## config.mk

```make
export PLATFORM = asap7
export DESIGN_NAME = codec_cfg_seq
export DESIGN_NICKNAME = d
export VERILOG_FILES = /design/src/rtl/codec_cfg_pkg.sv /design/src/rtl/codec_cmd_shifter.sv /design/src/rtl/codec_cfg_seq.sv
export SDC_FILE = /design/constraint.sdc
export NUM_CORES = 1
export LEC_CHECK = 0
export BUFFER_PORTS_ARGS = -buffer_cell BUFx4_ASAP7_75t_R
export CAP_MARGIN = 20
export CORE_MARGIN = 1.2
export CORE_UTILIZATION = 62
export CORNER = BC
export DETAILED_ROUTE_END_ITERATION = 12
export GPL_TIMING_DRIVEN = 0
export HOLD_SLACK_MARGIN = 5.0
export PLACE_DENSITY = 0.82
export SKIP_LAST_GASP = 1
export SLEW_MARGIN = 20
export SYNTH_ARGS = -nofsm -noshare
export SYNTH_HDL_FRONTEND = slang
export SYNTH_HIERARCHICAL = 1
export SYNTH_MINIMUM_KEEP_SIZE = 0
export SYNTH_SLANG_ARGS = --single-unit
```

## constraint.sdc

```tcl
# times in ps, capacitances in fF
create_clock -name clk -period 320 [get_ports clk]
set_input_delay 32 -clock clk [delete_from_list [all_inputs] [get_ports clk]]
set_output_delay 32 -clock clk [all_outputs]
set_load 3 [all_outputs]
```

## src/rtl/codec_cfg_pkg.sv

```systemverilog
// Shared constants for the WM8731 3-wire configuration sequencer.
// Optional single-write port is enabled by CODEC_CFG_WRITE_PORT_EN.
package codec_cfg_pkg;

    localparam int WORD_W = 16;

    localparam logic [2:0] ST_IDLE  = 3'd0;
    localparam logic [2:0] ST_LOAD  = 3'd1;
    localparam logic [2:0] ST_SHIFT = 3'd2;
    localparam logic [2:0] ST_LATCH = 3'd3;
    localparam logic [2:0] ST_DONE  = 3'd4;

    localparam logic [6:0] REG_R0  = 7'd0;
    localparam logic [6:0] REG_R1  = 7'd1;
    localparam logic [6:0] REG_R2  = 7'd2;
    localparam logic [6:0] REG_R3  = 7'd3;
    localparam logic [6:0] REG_R4  = 7'd4;
    localparam logic [6:0] REG_R5  = 7'd5;
    localparam logic [6:0] REG_R6  = 7'd6;
    localparam logic [6:0] REG_R7  = 7'd7;
    localparam logic [6:0] REG_R8  = 7'd8;
    localparam logic [6:0] REG_R9  = 7'd9;
    localparam logic [6:0] REG_R15 = 7'd15;

    // Power-up order: reset first, activate last.
    localparam logic [0:15][WORD_W-1:0] CFG_TABLE = '{
        {REG_R15, 9'h000},
        {REG_R6,  9'h010},
        {REG_R0,  9'h017},
        {REG_R1,  9'h017},
        {REG_R2,  9'h079},
        {REG_R3,  9'h079},
        {REG_R4,  9'h012},
        {REG_R5,  9'h000},
        {REG_R7,  9'h002},
        {REG_R9,  9'h001},
        16'h0000, 16'h0000, 16'h0000,
        16'h0000, 16'h0000, 16'h0000
    };

    function automatic logic [WORD_W-1:0] cfg_word(input logic [3:0] i);
        return CFG_TABLE[i];
    endfunction

endpackage

```

## src/rtl/codec_cmd_shifter.sv

```systemverilog
// 16-bit load/shift-left command register; MSB drives the codec data pin.
// Shifting in zeros leaves the register cleared after a full word.
module codec_cmd_shifter
    import codec_cfg_pkg::*;
(
    input  logic              clk,
    input  logic              reset,
    input  logic              load_i,
    input  logic              shift_i,
    input  logic [WORD_W-1:0] word_i,
    output logic              msb_o
);

    logic [WORD_W-1:0] sr_q;

    always_ff @(posedge clk) begin
        if (reset) begin
            sr_q <= '0;
        end else if (load_i) begin
            sr_q <= word_i;
        end else if (shift_i) begin
            sr_q <= {sr_q[WORD_W-2:0], 1'b0};
        end
    end

    assign msb_o = sr_q[WORD_W-1];

endmodule

```

## src/rtl/codec_cfg_seq.sv

```systemverilog
// WM8731 3-wire power-up configuration sequencer.
// Define CODEC_CFG_WRITE_PORT_EN to add the single-word user write port.
module codec_cfg_seq
    import codec_cfg_pkg::*;
#(
    parameter int CLK_DIV = 4,
    parameter int N_REGS  = 10
) (
    input  logic        clk,
    input  logic        reset,
    input  logic        start,
    output logic        busy,
    output logic        done,
    output logic [3:0]  idx,
    output logic        sclk,
    output logic        sdin,
    output logic        csb
`ifdef CODEC_CFG_WRITE_PORT_EN
    ,
    input  logic        wr_req,
    input  logic [15:0] wr_word,
    output logic        wr_ack
`endif
);

    localparam logic [7:0] DIV_M1 = 8'(CLK_DIV - 1);
    localparam logic [3:0] LAST   = 4'(N_REGS - 1);

    logic [2:0] state_q, state_d;
    logic [7:0] cnt_q, cnt_d;
    logic [3:0] bit_q, bit_d;
    logic       half_q, half_d;
    logic [3:0] idx_q, idx_d;
    logic       sclk_q, sclk_d;
    logic       csb_q, csb_d;
    logic       busy_q, busy_d;
    logic       done_q, done_d;
    logic       ld, sh;
    logic [WORD_W-1:0] ld_word;
`ifdef CODEC_CFG_WRITE_PORT_EN
    logic       usr_q, usr_d;
    logic       ack_q, ack_d;
`endif

    always_comb begin
        state_d = state_q;
        cnt_d   = cnt_q;
        bit_d   = bit_q;
        half_d  = half_q;
        idx_d   = idx_q;
        sclk_d  = sclk_q;
        csb_d   = csb_q;
        busy_d  = busy_q;
        done_d  = 1'b0;
        ld      = 1'b0;
        sh      = 1'b0;
        ld_word = cfg_word(idx_q);
`ifdef CODEC_CFG_WRITE_PORT_EN
        usr_d   = usr_q;
        ack_d   = 1'b0;
`endif
        unique case (state_q)
            ST_IDLE: begin
                csb_d  = 1'b1;
                sclk_d = 1'b0;
                busy_d = 1'b0;
                if (start) begin
                    state_d = ST_LOAD;
                    idx_d   = 4'd0;
                    ld      = 1'b1;
                    ld_word = cfg_word(4'd0);
                    csb_d   = 1'b0;
                    busy_d  = 1'b1;
`ifdef CODEC_CFG_WRITE_PORT_EN
                    usr_d   = 1'b0;
                end else if (wr_req) begin
                    state_d = ST_LOAD;
                    ld      = 1'b1;
                    ld_word = wr_word;
                    csb_d   = 1'b0;
                    busy_d  = 1'b1;
                    usr_d   = 1'b1;
`endif
                end
            end
            ST_LOAD: begin
                state_d = ST_SHIFT;
                cnt_d   = 8'd0;
                half_d  = 1'b0;
                bit_d   = 4'd0;
            end
            ST_SHIFT: begin
                if (cnt_q == DIV_M1) begin
                    cnt_d = 8'd0;
                    if (!half_q) begin
                        half_d = 1'b1;
                        sclk_d = 1'b1;
                    end else begin
                        // Shift on the falling SCLK edge keeps SDIN centred on the rise.
                        sh     = 1'b1;
                        half_d = 1'b0;
                        sclk_d = 1'b0;
                        if (bit_q == 4'd15) begin
                            state_d = ST_LATCH;
                            csb_d   = 1'b1;
                        end else begin
                            bit_d = bit_q + 4'd1;
                        end
                    end
                end else begin
                    cnt_d = cnt_q + 8'd1;
                end
            end
            ST_LATCH: begin
                if (cnt_q == DIV_M1) begin
                    cnt_d = 8'd0;
`ifdef CODEC_CFG_WRITE_PORT_EN
                    if (usr_q) begin
                        state_d = ST_IDLE;
                        busy_d  = 1'b0;
                        ack_d   = 1'b1;
                        usr_d   = 1'b0;
                    end else
`endif
                    if (idx_q == LAST) begin
                        state_d = ST_DONE;
                        done_d  = 1'b1;
                    end else begin
                        idx_d   = idx_q + 4'd1;
                        state_d = ST_LOAD;
                        ld      = 1'b1;
                        ld_word = cfg_word(idx_q + 4'd1);
                        csb_d   = 1'b0;
                    end
                end else begin
                    cnt_d = cnt_q + 8'd1;
                end
            end
            ST_DONE: begin
                state_d = ST_IDLE;
                busy_d  = 1'b0;
            end
            default: begin
                state_d = ST_IDLE;
            end
        endcase
    end

    always_ff @(posedge clk) begin
        if (reset) begin
            state_q <= ST_IDLE;
            cnt_q   <= 8'd0;
            bit_q   <= 4'd0;
            half_q  <= 1'b0;
            idx_q   <= 4'd0;
            sclk_q  <= 1'b0;
            csb_q   <= 1'b1;
            busy_q  <= 1'b0;
            done_q  <= 1'b0;
        end else begin
            state_q <= state_d;
            cnt_q   <= cnt_d;
            bit_q   <= bit_d;
            half_q  <= half_d;
            idx_q   <= idx_d;
            sclk_q  <= sclk_d;
            csb_q   <= csb_d;
            busy_q  <= busy_d;
            done_q  <= done_d;
        end
    end

`ifdef CODEC_CFG_WRITE_PORT_EN
    always_ff @(posedge clk) begin
        if (reset) begin
            usr_q <= 1'b0;
            ack_q <= 1'b0;
        end else begin
            usr_q <= usr_d;
            ack_q <= ack_d;
        end
    end

    assign wr_ack = ack_q;
`endif

    codec_cmd_shifter u_shifter (
        .clk     (clk),
        .reset   (reset),
        .load_i  (ld),
        .shift_i (sh),
        .word_i  (ld_word),
        .msb_o   (sdin)
    );

    assign busy = busy_q;
    assign done = done_q;
    assign idx  = idx_q;
    assign sclk = sclk_q;
    assign csb  = csb_q;

endmodule

```

Yosys cells after proc, flatten, opt, wreduce, memory -nomap -nowiden
Memories as Yosys holds them, arrays and structs flattened. Index checks and enable logic that the tools add are counted.

$add $sub $neg: 3. $mul: 0. Divide/modulo/power cells: 0. Order comparisons: 2. Equality and inequality tests: 14. Shifts and indexed selects: 0. Mux-type cells: 47. Bitwise operators: 4. Reduce and logical (&&, ||, !) cells: 16.

Operator list (count): $mux W16 (9); $pmux W16 S2 (1); $mux W4 (6); $mux W3 (6); $pmux W4 S2 (2); $pmux W8 S2 (1); $mux W1 (15); $ne A2 B2 Y1 const B (7); $pmux W3 S4 (1); $reduce_bool A2 Y1 (6); $ge A5 B5 Y1 const B (2); $not A4 Y5 (2); $add A4 B1 Y4 const B (2); $add A8 B1 Y8 const B (1); $eq A4 B4 Y1 const B (2); $eq A8 B2 Y1 const B (1); $mux W8 (1); $pmux W1 S2 (4); $reduce_and A4 Y1 (2); $eq A3 B2 Y1 const B (2); $reduce_and A6 Y1 (1); $reduce_and A5 Y1 (1); $reduce_and A2 Y1 (2); $eq A3 B1 Y1 const B (1); other kinds (7) (8).

Flip-flop bits (word level): 40. Bits in latches: 0. RAM bits: 0. Bits in read-only memories: 512. Input port bits: 3. Output and inout port bits: 9. Word-level logic and storage cells: 98. Memories kept: 2.

Memory list: (no name shown) (words 16, width 16, read ports 1, clocked after Yosys merged registers in 0, write ports 0, line codec_cfg_pkg.sv:42) `return CFG_TABLE[i];`; (no name shown) (words 16, width 16, read ports 1, clocked after Yosys merged registers in 0, write ports 0, line codec_cfg_pkg.sv:42).

Longest topological paths before layout
Gate-level depths: netlist (run 1).

Depth after elaboration: 9. Gate-level depth with buffers: 10. Gate-level depth less buffers: 7.

By module
The synthesis (run 1) kept the hierarchy.

By module, submodules not included: codec_cfg_seq (instances 1, cells an instance 217, area an instance 25.544 um2, sequential area each 6.998 um2); codec_cmd_shifter (instances 1, cells an instance 91, area an instance 12.335 um2, sequential area each 4.666 um2).

Least setup slack after synthesis (run 1)
No wires, ideal clock.

Path type: flip-flop to flip-flop. Start point: reg cnt_q[4]. End point: reg u_shifter.sr_q[10]. Data arrival time: 218.7 ps. Required time: 304.7 ps. Setup slack: 86.0 ps. Cell stages (with the launch flop): 10. Buffers on the path: 3. Path through: DFFHQNx1 > AND5x2 > AND3x4 > BUFx2 > AND3x1 > BUFx6f > INVx6 > BUFx12f > NAND2x1 > AO32x2.

Longest elaborated chain between the ends: 4.

Ends and longest elaborated chain: from (decl) (line codec_cfg_seq.sv:30) `logic [7:0] cnt_q, cnt_d;`; from (signal assigned) (line codec_cfg_seq.sv:162) `cnt_q <= cnt_d;`; $eq A8 B2 Y1 (line codec_cfg_seq.sv:93) `if (cnt_q == DIV_M1) begin`; $mux W1 (line codec_cfg_seq.sv:93); $mux W1 (line codec_cfg_seq.sv:62) `unique case (state_q)`; net sh (line codec_cfg_seq.sv:38) `logic ld, sh;`; $reduce_bool A2 Y1 (no source line); to (signal assigned) (line codec_cmd_shifter.sv:20) `sr_q <= word_i;`; to (signal assigned) (line codec_cmd_shifter.sv:22) `sr_q <= {sr_q[WORD_W-2:0], 1'b0};`; to (decl) (line codec_cmd_shifter.sv:14) `logic [WORD_W-1:0] sr_q;`.

The timed path passes the listed nets, and every way through them passes these cells. A chain may end at the register's enable or synchronous reset.

Worst setup path in the final report (run 1)
Start point: reg state_q[1]. End point: reg u_shifter.sr_q[5].

Longest elaborated chain between the ends: 3.

Ends and longest elaborated chain: from (decl) (line codec_cfg_seq.sv:29) `logic [2:0] state_q, state_d;`; from (signal assigned) (line codec_cfg_seq.sv:161) `state_q <= state_d;`; $eq A3 B2 Y1 / $logic_not A3 Y1 (equally long branches) (line codec_cfg_seq.sv:62); $pmux W16 S2, or another cell as far along (line codec_cfg_seq.sv:62); $mux W16 / $reduce_bool A2 Y1 (equally long branches).

Several ways; a longest one is shown, not always the timed one.

==> reports/metrics.cfg, run 1 <==
[run_status]
outcome=finished, final reports clean

[timing]
finClkSkew_ps=3.40
relSlewSlack_pct=82.6
rsz0062_at_grt=false
worst_margin_slew_ps=55.8
achievable_freq_mhz=3910
report.final.hold_viol_count=0
final-setup-viol-count=0
fin_setup_tns_ps=0
post-route-period-util_pct=79.9
final_period_minus_worst_setup_slack_ps=256
report.final.slew_viol_count=0

[worst_setup_path]
critPathMostFrequentCell=AND2x2_ASAP7_75t_R
regToRegStartpoint=state_q[1]$_SDFFE_PP0P_
end_kind=flip-flop
timing.setup.critical_path_class=reg -> reg
worstPathCellList=INVx1 -> AND3x1 -> BUFx3 -> AND2x2 -> AND4x1 -> AO21x1 -> AND2x2 -> AO32x2
timing.critical_path.from_type=flip-flop
worst_setup_path_startpoint=state_q[1]$_SDFFE_PP0P_
signal_arrival_time_at_the_worst_endpoint_ps=287
required_ps=351
cp_slowest_stage_delay_ps=54
timing.critical_path.fanout_max=10
worst_path_max_delay_cell=DFFHQNx1_ASAP7_75t_R

[drt]
route.detailed.wl_per_inst_microns=1.81
route.antenna.remaining_nets=0
wl_microns=704
dr_total_vias=2895
detailed_route_iter0_violations=77
drt-vias-per-instance=7.46
drc=0
firstDrtPassIters=3

[floorplan]
die-width_microns=10.2
floorplan.rows=28
floorplan.initialDensity_pct=64.9
core_region_area_sq_um=58.4
die-area_sq_um=104
die-height_microns=10.2
ios=12

[clock_network]
ctsHtreeMaxLevel=2
cts_root_buffer=BUFx2_ASAP7_75t_R
clock_edge_transition_at_the_registers_on_the_reported_setup_and_hold_paths_ps=27
clockBufferDepth=2
cts-resized-gates=0
worst_skew_pair_later_pin_latency_ps=39
clock_sinks=40
cts_setup_buffers=0
cts_hold_repair.buffers=1
clock_tree_from_tritoncts=done
cts-buffers-inserted=5

[layout]
layout-drive-gt1-share_pct=34.0
n_fill_cell=338
num-nets-final=334
syn2layout_area_growth_pct=9.58
n_antenna_cell=0
final-instance-count-excl-fill=388
final_cell_mix=NAND2x1_ASAP7_75t_R (40), DFFHQNx1_ASAP7_75t_R (40), AND2x2_ASAP7_75t_R (23), AO21x1_ASAP7_75t_R (23), INVx1_ASAP7_75t_R (22)
final_util_pct=71.1

[synthesis]
synth-seq-area-share_pct=30.8
register_bit_count_reported_by_yosys=40
yosys_cell_types=37
netlist_area_sq_um=37.9
syn_avg_cell_area_sq_um=0.123
yosysWarningCount=33
postSynthCellCount=308

[placed_design]
routabilityCongestion=0.580
post-dp-hpwl_microns=516
place.detailed.instances=379
portBuffers=11

[power_and_ir_drop]
power_per_standard_cell_area_nw_per_um2=14100
total_leakage_power_nw=28.1
vdd_ir_drop_max_v=0.00309
power_w=0.000585

[global_routing]
vias_in_the_first_global_route=2593
grt_pass1_wl_mm=1.18
largest_net_degree_at_the_start_of_global_routing=12
grt_overflow=0
globalRouteTotalUtil_pct=8.66

[job]
max-cap-violations=0

[worst_hold_path]
startpoint_of_the_most_critical_hold_path=reset
min-delay-path-class=in -> reg

## through the flow
stage	worst slack, ps	cell area, sq um	hold slack, ps
CTS	65.9	41.5	16.4
finish	64.2	41.5	17.3
detailed placement	65.7	40.8	43.0
global route	57.5	41.5	15.7
global placement	67.0	40.8	43.3
floorplan	86.0	38.1	26.7
## layout make-up
type,instances,area (sq um),area share [%]
clock buffers,8,0.627,1.51
well taps,56,1.63,3.93
tie cells,5,0.219,0.527
multi-input cells,222,22.8,54.9
repair buffers,12,1.20,2.88
flip-flops and latches,40,11.7,28.1
plain buffers,21,2.19,5.27
inverters,24,1.18,2.85
## cells by family (layout without fill, tap and decap cells)
logic type / count (synthesis) / after routing / share of synthesized area, %
DFF: 40 / 40 / 30.8
AOI/OAI and AO/OA: 96 / 96 / 28.6
and+or+nand+nor: 123 / 123 / 30.4
xor gates and xnor gates: 2 / 2 / 0.847
buffers and inverters: 45 / 65 / 8.89
adders and majority gates: 1 / 1 / 0.346
other: 1 / 5 / 0.115
## state kept, by name (all words and copies together) (netlist names)
name / count
half_q: 1
idx: 4
bit_q: 4
done: 1
u_shifter/sr_q: 16
state_q: 3
csb: 1
sclk: 1
cnt_q: 8
busy: 1
## critical path: cells and delay by family, from the launching register on
| family | cells | cell delay, ps |
|---|---|---|
| AND/OR/NAND/NOR | 4 | 98 |
| AO/OA/AOI/OAI | 2 | 37 |
| flip-flops | 1 | 54 |
| buffers and inverters | 2 | 56 |
## power by group
group | switching (W) | internal (W) | total (W)
logic | 0.000129 | 0.000120 | 0.000248
clock network | 0.0000607 | 0.0000366 | 0.0000973
registers | 0.0000168 | 0.000222 | 0.000239
total | 0.000206 | 0.000378 | 0.000585
## cells in the mapped netlist
cell                  number  area share [%]
AND3x1_ASAP7_75t_R        17             3.9
BUFx12f_ASAP7_75t_R        2             1.4
OR5x1_ASAP7_75t_R          3            0.92
OA31x2_ASAP7_75t_R         2             1.2
AO22x1_ASAP7_75t_R         2            0.69
NAND2x1_ASAP7_75t_R       40             9.2
AOI211x1_ASAP7_75t_R       3             1.4
OR2x2_ASAP7_75t_R          4            0.92
AOI21x1_ASAP7_75t_R       14             4.3
BUFx3_ASAP7_75t_R          4            0.92
OR2x6_ASAP7_75t_R          1            0.46
OR4x1_ASAP7_75t_R          5             1.3
AND2x2_ASAP7_75t_R        23             5.3
OA211x2_ASAP7_75t_R        7             2.2
OA21x2_ASAP7_75t_R        18             4.8
OAI21x1_ASAP7_75t_R        4             1.2
NAND3x1_ASAP7_75t_R        1            0.42
AO221x1_ASAP7_75t_R        1            0.38
MAJx2_ASAP7_75t_R          1            0.35
BUFx2_ASAP7_75t_R         12             2.3
BUFx6f_ASAP7_75t_R         3             1.2
NOR2x1_ASAP7_75t_R         8             1.8
AO32x2_ASAP7_75t_R        10             3.5
DFFHQNx1_ASAP7_75t_R      40              31
AND5x2_ASAP7_75t_R         1            0.77
AO32x1_ASAP7_75t_R        12             3.7
TIELOx1_ASAP7_75t_R        1            0.12
AND4x1_ASAP7_75t_R         5             1.3
INVx5_ASAP7_75t_R          1            0.27
AO21x1_ASAP7_75t_R        23             5.3
INVx6_ASAP7_75t_R          1            0.31
OR3x1_ASAP7_75t_R         13             3.0
AND5x1_ASAP7_75t_R         1            0.31
INVx1_ASAP7_75t_R         22             2.5
AND3x4_ASAP7_75t_R         1            0.54
XNOR2x2_ASAP7_75t_R        1            0.42
XOR2x2_ASAP7_75t_R         1            0.42
## layer usage
metal | routed length, microns | track usage, % | vias to the layer above
M7 | 0 | 0 | -
M6 | 0 | 0 | 0
M5 | 8 | 1.65 | 0
M4 | 59 | 2.11 | 11
M3 | 357 | 17.6 | 176
M2 | 279 | 20.4 | 1566
M1 | - | - | 1142
## worst paths after layout
| kind | slack [ps] | endpoint | cells past startpoint |
|---|---|---|---|
| max | 64 | u_shifter/sr_q[5]$_SDFFE_PP0P_ | 8 |
| min | 17 | u_shifter/sr_q[0]$_SDFFE_PP0P_ | 3 |
| max reg2reg | 64 | u_shifter/sr_q[5]$_SDFFE_PP0P_ | 8 |
| min reg2reg | 45 | bit_q[3]$_SDFFE_PP0P_ | 1 |
(Power assumes the default switching activity.)
==> run 2: changes to the inputs <==
--- a/config.mk
+++ b/config.mk
@@ -5,15 +5,16 @@
 export SDC_FILE = /design/constraint.sdc
 export NUM_CORES = 1
 export LEC_CHECK = 0
+export ABC_AREA = 1
 export BUFFER_PORTS_ARGS = -buffer_cell BUFx4_ASAP7_75t_R
 export CAP_MARGIN = 20
 export CORE_MARGIN = 1.2
-export CORE_UTILIZATION = 62
+export CORE_UTILIZATION = 56
 export CORNER = BC
 export DETAILED_ROUTE_END_ITERATION = 12
 export GPL_TIMING_DRIVEN = 0
 export HOLD_SLACK_MARGIN = 5.0
-export PLACE_DENSITY = 0.82
+export PLACE_DENSITY = 0.78
 export SKIP_LAST_GASP = 1
 export SLEW_MARGIN = 20
 export SYNTH_ARGS = -nofsm -noshare
==> constraint.sdc (replaced) <==
# times in ps, capacitances in fF
create_clock -name clk -period 221 [get_ports clk]
set_input_delay 22.1 -clock clk [delete_from_list [all_inputs] [get_ports clk]]
set_output_delay 22.1 -clock clk [all_outputs]
set_load 3 [all_outputs]
==> run 2 against run 1 <==
  * Sequential cell count stayed put
  * Wire length up 2.7%
  * Sequential share of layout area is 4.1 points lower
  * First-iteration DRC count down 35%
  * Sequential power is 56% higher
  * Area after synthesis is 11% higher
  * Via count grew 4.2%
  * Die area increased by 17%
  * Critical endpoint is now u_shifter/sr_q[8]$_SDFFE_PP0P_
==> reports/metrics.cfg, run 2 <==
[synthesis]
synth_comb_area_leader=simple AND/OR/NAND/NOR gates
synth_async_sr_flop_share_pct=0
netlist_top_cells_count=NAND2x1_ASAP7_75t_R (55), INVx1_ASAP7_75t_R (47), NOR2x1_ASAP7_75t_R (41)
synth.largest_area_cell=DFFHQNx1_ASAP7_75t_R
ys.flop_type=DFFHQNx1_ASAP7_75t_R
yosysWarningCount=33
netlist_area_sq_um=41.9
synthSimpleGateAreaFrac_pct=33.5
postSynthCellCount=366
post_synth_main_area_contributors=DFFHQNx1_ASAP7_75t_R (28%), NAND2x1_ASAP7_75t_R (11%), OAI21x1_ASAP7_75t_R (9.2%)
synth_fa_ha_area_share_pct=0
synth_compound_area_share_pct=28.4
yosys_cell_types=33
syn_avg_cell_area_sq_um=0.114
yosys.area.top_type_share_pct=27.9
register_bit_count_reported_by_yosys=40
synth-seq-area-share_pct=27.9
post-synth-top-count-cell=NAND2x1_ASAP7_75t_R
xor_xnor_cell_area_share_of_the_yosys_netlist_pct=0.766

[clock_network]
worst_skew_pair_later_pin_latency_ps=40
clock_edge_transition_at_the_registers_on_the_reported_setup_and_hold_paths_ps=26
ctsHtreeMaxLevel=2
cts_root_buffer=BUFx2_ASAP7_75t_R
clock_sinks=40
clock_tree_from_tritoncts=done
cts-buffers-inserted=5
clockBufferDepth=2

[timing]
post-route-period-util_pct=96.0
finClkSkew_ps=4.34
achievable_freq_mhz=4720
relSlewSlack_pct=85.1
final_period_minus_worst_setup_slack_ps=212
report.final.hold_viol_count=0
fin_setup_tns_ps=0
rsz0062_at_grt=false
worst_margin_slew_ps=47.6
final-setup-viol-count=0
report.final.slew_viol_count=0

[drt]
wl_microns=723
drt-vias-per-instance=6.31
route.antenna.remaining_nets=0
detailed_route_iter0_violations=50
dr_total_vias=3018
firstDrtPassIters=3
drc=0
route.detailed.wl_per_inst_microns=1.51

[worst_setup_path]
worst_r2r_path_depth=10
timing.critical_path.from_type=flip-flop
crit_end=u_shifter/sr_q[8]$_SDFFE_PP0P_
timing.setup.critical_path_class=reg -> reg
ff_to_ff_setup_slack_ps=9
timing.critical_path.fanout_max=10
timing.rr.end=u_shifter/sr_q[8]$_SDFFE_PP0P_
end_kind=flip-flop
regToRegStartpoint=idx[0]$_SDFFE_PP0P_
required_ps=249
worst_setup_path_startpoint=idx[0]$_SDFFE_PP0P_
signal_arrival_time_at_the_worst_endpoint_ps=240

[power_and_ir_drop]
clock_power_share_pct=11.0
netSwitchingFraction_pct=45.5
p_int_w=0.000783
power_w=0.00144
power_per_standard_cell_area_nw_per_um2=29400
total_leakage_power_nw=31.9
vdd_ir_drop_max_v=0.00720
power_frac_seq_pct=25.9
p_comb_share_pct=63.1
total_switching_power_w=0.000654

[floorplan]
die-height_microns=11.0
core_region_area_sq_um=71.9
ios=12
floorplan.initialDensity_pct=58.2
die-area_sq_um=122
die-width_microns=11.0
floorplan.rows=31

[global_routing]
vias_in_the_first_global_route=2887
largest_net_degree_at_the_start_of_global_routing=12
grt_pass1_wl_mm=1.24
globalRouteTotalUtil_pct=7.45
grt_overflow=0

[layout]
reg_top3=u_shifter/sr_q x16, cnt_q x8
num-nets-final=419
layout-drive-gt1-share_pct=32.7
final_area_sq_um=48.9
syn2layout_area_growth_pct=16.9
layout_commonest_cell=NAND2x1_ASAP7_75t_R
final-instance-count-excl-fill=478
n_antenna_cell=0
number_of_flip_flops_under_the_largest_register_name=16
n_fill_cell=386
max_flop_register=u_shifter/sr_q
final_cell_mix=NAND2x1_ASAP7_75t_R (50), INVx1_ASAP7_75t_R (46), NOR2x1_ASAP7_75t_R (39)

[placed_design]
post-dp-hpwl_microns=522
postPlaceCellArea_sq_um=45.0
place.detailed.instances=443
routabilityCongestion=0.550
portBuffers=11

[run_status]
outcome=finished, final reports clean

[job]
max-cap-violations=0

[worst_hold_path]
min-delay-path-class=in -> reg

==> run 2: cell types whose count changed in the layout (fill, tap and decap cells not counted), moves of 8 or more <==
cell                 previous run  this run
NOR2x1_ASAP7_75t_R              8        39
OAI21x1_ASAP7_75t_R             4        33
BUFx3_ASAP7_75t_R               4        29
INVx1_ASAP7_75t_R              22        46
AOI21x1_ASAP7_75t_R            14        31
AND3x1_ASAP7_75t_R             17         4
OR3x1_ASAP7_75t_R              13         2
AO32x1_ASAP7_75t_R             12         2
AO32x2_ASAP7_75t_R             10         0
NAND2x1_ASAP7_75t_R            40        50
NOR2x2_ASAP7_75t_R              0         9
NAND2x2_ASAP7_75t_R             0         8
==> run 2: worst min-delay path by stage <==
| stage | startpoint | endpoint | slack, ps | cells after the start |
|---|---|---|---|---|
| 3_3_place_gp | bit_q[0]$_SDFFE_PP0P_ | bit_q[0]$_SDFFE_PP0P_ | 44 | 1 |
| 3_5_place_dp | bit_q[0]$_SDFFE_PP0P_ | bit_q[0]$_SDFFE_PP0P_ | 44 | 1 |
| 2_1_floorplan | reset | idx[3]$_SDFFE_PP0P_ | 27 | 2 |
| 5_1_grt | reset | idx[3]$_SDFFE_PP0P_ | 17 | 4 |
| 4_1_cts | reset | idx[3]$_SDFFE_PP0P_ | 15 | 4 |
| 6_report | reset | idx[3]$_SDFFE_PP0P_ | 17 | 4 |
==> run 2: kinds of logic (layout without fill, tap and decap cells) <==
kind of cell,after synthesis,count (layout)
simple gates,149,149
compound gates,105,105
buf+inv,69,115
flops,40,40
xor+xnor,2,2
other cells,1,5
==> run 2: per-stage QoR <==
step | hold WS [ps] | worst slack (ps) | utilization (%)
after floorplan | 26.9 | -34.7 | -
after global placement | 43.9 | -64.0 | 62.6
after detailed placement | 44.4 | -63.7 | 62.6
after CTS | 15.0 | 0.266 | 66.2
after global routing | 17.0 | 0.554 | 68.1
final | 16.6 | 8.93 | 68.1
==> run 2: repair_timing <==
action,4_1_cts,5_1_grt
pin swaps,5,9
setup buffers,17,10
gates cloned,0,1
hold buffers,1,0
resized for setup,12,14
hold endpoints to repair,1,0
setup endpoints to repair,19,12
==> run 2: cell type report <==
| cell class | instances | area, sq um | share of cell area [%] |
|---|---|---|---|
| clock buffers | 7 | 0.671 | 1.37 |
| plain buffers | 16 | 1.57 | 3.22 |
| well taps | 62 | 1.81 | 3.69 |
| inverters | 53 | 2.49 | 5.10 |
| flip-flops and latches | 40 | 11.7 | 24.0 |
| tie cells | 5 | 0.219 | 0.447 |
| multi-input cells | 256 | 26.7 | 54.6 |
| repair buffers | 39 | 3.73 | 7.63 |
==> run 2: worst max-delay path, cell delays in order, from the launching register on <==
cell,delay (ps)
DFFHQNx1_ASAP7_75t_R,41
BUFx6f_ASAP7_75t_R,19
INVx2_ASAP7_75t_R,11
AND4x1_ASAP7_75t_R,23
BUFx3_ASAP7_75t_R,20
OAI21x1_ASAP7_75t_R,18
BUFx3_ASAP7_75t_R,20
BUFx6f_ASAP7_75t_R,17
NOR2x1_ASAP7_75t_R,11
OAI21x1_ASAP7_75t_R,8
AOI21x1_ASAP7_75t_R,9
==> run 2: per-layer routing <==
layer / global-route usage (%) / vias up / wire [microns]
M7: 0 / - / 0
M2: 17.4 / 1618 / 293
M4: 1.50 / 9 / 47
M3: 15.5 / 129 / 372
M6: 0 / 0 / 0
M5: 1.46 / 0 / 9
M1: - / 1262 / -
==> run 2: power groups by stage <==
stage	clock [W]	sequential [W]	combinational, W
3_3_place_gp	0	0.000384	0.000818
3_5_place_dp	0	0.000384	0.000821
4_1_cts	0.000159	0.000369	0.000874
5_1_grt	0.000167	0.000376	0.000945
6_report	0.000158	0.000373	0.000907
2_1_floorplan	0	0.000381	0.000735
==> run 3: changes to the inputs <==
--- a/config.mk
+++ b/config.mk
@@ -9,12 +9,12 @@
 export BUFFER_PORTS_ARGS = -buffer_cell BUFx4_ASAP7_75t_R
 export CAP_MARGIN = 20
 export CORE_MARGIN = 1.2
-export CORE_UTILIZATION = 56
+export CORE_UTILIZATION = 35
 export CORNER = BC
 export DETAILED_ROUTE_END_ITERATION = 12
 export GPL_TIMING_DRIVEN = 0
 export HOLD_SLACK_MARGIN = 5.0
-export PLACE_DENSITY = 0.78
+export PLACE_DENSITY = 0.58
 export SKIP_LAST_GASP = 1
 export SLEW_MARGIN = 20
 export SYNTH_ARGS = -nofsm -noshare
==> run 3 against run 2 <==
  * Power fell by 2.3%
  * Register-to-register slack got worse by 3 ps
  * Critical path depth is 1 lower
  * Cell count increased by 1.7%
  * Clock-buffer cell count is 2 lower
  * Clock skew is 0.73 ps lower
  * Cell area fell by 0.92%
  * Wire length grew 3.0%
  * Utilization shrank 26 points
  * Non-clock buffer count decreased by 8
  * Sequential power barely moved
  * Via count shrank 4.9%
==> reports/metrics.cfg, run 3 (synthesis results as in run 2) <==
[run_status]
outcome=finished, final reports clean

[layout]
final_area_sq_um=48.5
reg_top3=u_shifter/sr_q x16, cnt_q x8
n_fill_cell=599
syn2layout_area_growth_pct=15.8
number_of_flip_flops_under_the_largest_register_name=16
final-instance-count-excl-fill=486
num-nets-final=411
final_cell_mix=NAND2x1_ASAP7_75t_R (51), INVx1_ASAP7_75t_R (47), NOR2x1_ASAP7_75t_R (39)
n_antenna_cell=0
layout_commonest_cell=NAND2x1_ASAP7_75t_R
max_flop_register=u_shifter/sr_q
layout-drive-gt1-share_pct=30.9

[worst_setup_path]
timing.critical_path.fanout_max=10
timing.setup.critical_path_class=reg -> reg
timing.critical_path.from_type=flip-flop
required_ps=252
regToRegStartpoint=state_q[1]$_SDFFE_PP0P_
worst_setup_path_startpoint=state_q[1]$_SDFFE_PP0P_
end_kind=flip-flop
signal_arrival_time_at_the_worst_endpoint_ps=247

[placed_design]
portBuffers=11
place.detailed.instances=459
routabilityCongestion=0.531
post-dp-hpwl_microns=556
postPlaceCellArea_sq_um=45.4

[clock_network]
cts_root_buffer=BUFx4_ASAP7_75t_R
clock_sinks=40
cts-buffers-inserted=5
worst_skew_pair_later_pin_latency_ps=44
clock_tree_from_tritoncts=done
ctsHtreeMaxLevel=2
clockBufferDepth=2
clock_edge_transition_at_the_registers_on_the_reported_setup_and_hold_paths_ps=20

[timing]
final-setup-viol-count=0
report.final.hold_viol_count=0
post-route-period-util_pct=97.5
report.final.slew_viol_count=0
final_period_minus_worst_setup_slack_ps=216
relSlewSlack_pct=84.5
worst_margin_slew_ps=49.6
fin_setup_tns_ps=0
achievable_freq_mhz=4640
rsz0062_at_grt=true
finClkSkew_ps=3.61

[drt]
drt-vias-per-instance=5.91
route.detailed.wl_per_inst_microns=1.53
wl_microns=745
firstDrtPassIters=3
drc=0
dr_total_vias=2870
detailed_route_iter0_violations=49
route.antenna.remaining_nets=0

[global_routing]
vias_in_the_first_global_route=2671
grt_overflow=0
grt_pass1_wl_mm=1.24
globalRouteTotalUtil_pct=5.24
largest_net_degree_at_the_start_of_global_routing=18

[worst_hold_path]
min-delay-path-class=in -> reg
startpoint_of_the_most_critical_hold_path=reset

[job]
max-cap-violations=0

[floorplan]
floorplan.rows=39
die-width_microns=13.3
floorplan.initialDensity_pct=36.6
die-height_microns=13.3
ios=12
die-area_sq_um=178
core_region_area_sq_um=114

[power_and_ir_drop]
power_per_standard_cell_area_nw_per_um2=29000
total_leakage_power_nw=30.9
vdd_ir_drop_max_v=0.00866

## run 3: final cells by class
| class | instances | area (sq um) | share of cell area (%) |
|---|---|---|---|
| Buffer | 13 | 1.27 | 2.62 |
| Clock buffer | 5 | 0.510 | 1.05 |
| Clock inverter | 2 | 0.146 | 0.301 |
| Inverter | 53 | 2.48 | 5.11 |
| Multi-Input combinational cell | 256 | 26.6 | 54.9 |
| Sequential cell | 40 | 11.7 | 24.2 |
| Tap cell | 78 | 2.27 | 4.69 |
| Tie cell | 5 | 0.219 | 0.451 |
| Timing Repair Buffer | 34 | 3.21 | 6.62 |
## run 3: routing by layer
layer | track usage (%) | wire length [microns] | vias to the layer above
M1 | - | - | 1246
M2 | 13.0 | 336 | 1544
M3 | 9.96 | 359 | 70
M4 | 1.15 | 36 | 10
M5 | 1.35 | 13 | 0
M6 | 0 | 0 | 0
M7 | 0 | 0 | -
## run 3: critical path: stages, from the launching register on
cell	delay, ps
DFFHQNx2_ASAP7_75t_R	53
INVx1_ASAP7_75t_R	16
AND3x1_ASAP7_75t_R	20
BUFx3_ASAP7_75t_R	19
AND3x2_ASAP7_75t_R	27
NOR2x2_ASAP7_75t_R	14
INVx4_ASAP7_75t_R	13
BUFx12f_ASAP7_75t_R	17
OAI21x1_ASAP7_75t_R	10
AOI21x1_ASAP7_75t_R	9
## run 3: power breakdown
group	internal (W)	leakage, nW	switching (W)
Combinational	0.000354	23.6	0.000523
Sequential	0.000343	6.75	0.0000295
Clock	0.0000593	0.478	0.0000973
Total	0.000756	30.9	0.000649
## run 3: metrics by stage
| step | worst slack (ps) | power, W | utilization (%) | hold slack, ps |
|---|---|---|---|---|
| floorplan | -34.7 | 0.00112 | - | 26.9 |
| global placement | -65.6 | 0.00121 | 39.8 | 44.0 |
| detailed placement | -65.1 | 0.00121 | 39.8 | 44.6 |
| CTS | 0.512 | 0.00139 | 41.7 | 11.5 |
| global route | -1.51 | 0.00146 | 42.4 | 12.1 |
| finish | 5.48 | 0.00141 | 42.4 | 11.9 |
## run 3: path summary, 6_finish.rpt
kind | to | slack (ps) | depth (start not counted)
hold reg to reg | bit_q[0]$_SDFFE_PP0P_ | 45 | 1
hold / removal | idx[3]$_SDFFE_PP0P_ | 12 | 4
setup reg to reg | u_shifter/sr_q[9]$_SDFFE_PP0P_ | 5 | 9
setup / recovery | u_shifter/sr_q[9]$_SDFFE_PP0P_ | 5 | 9
## run 3: repair_timing
| action | 4_1_cts | 5_1_grt |
|---|---|---|
| gates resized for setup | 10 | 8 |
| setup endpoints to repair | 19 | 12 |
| setup buffers | 15 | 7 |
| pin swaps | 4 | 7 |
| hold buffers | 1 | 0 |
| endpoints found under the hold margin | 1 | 0 |
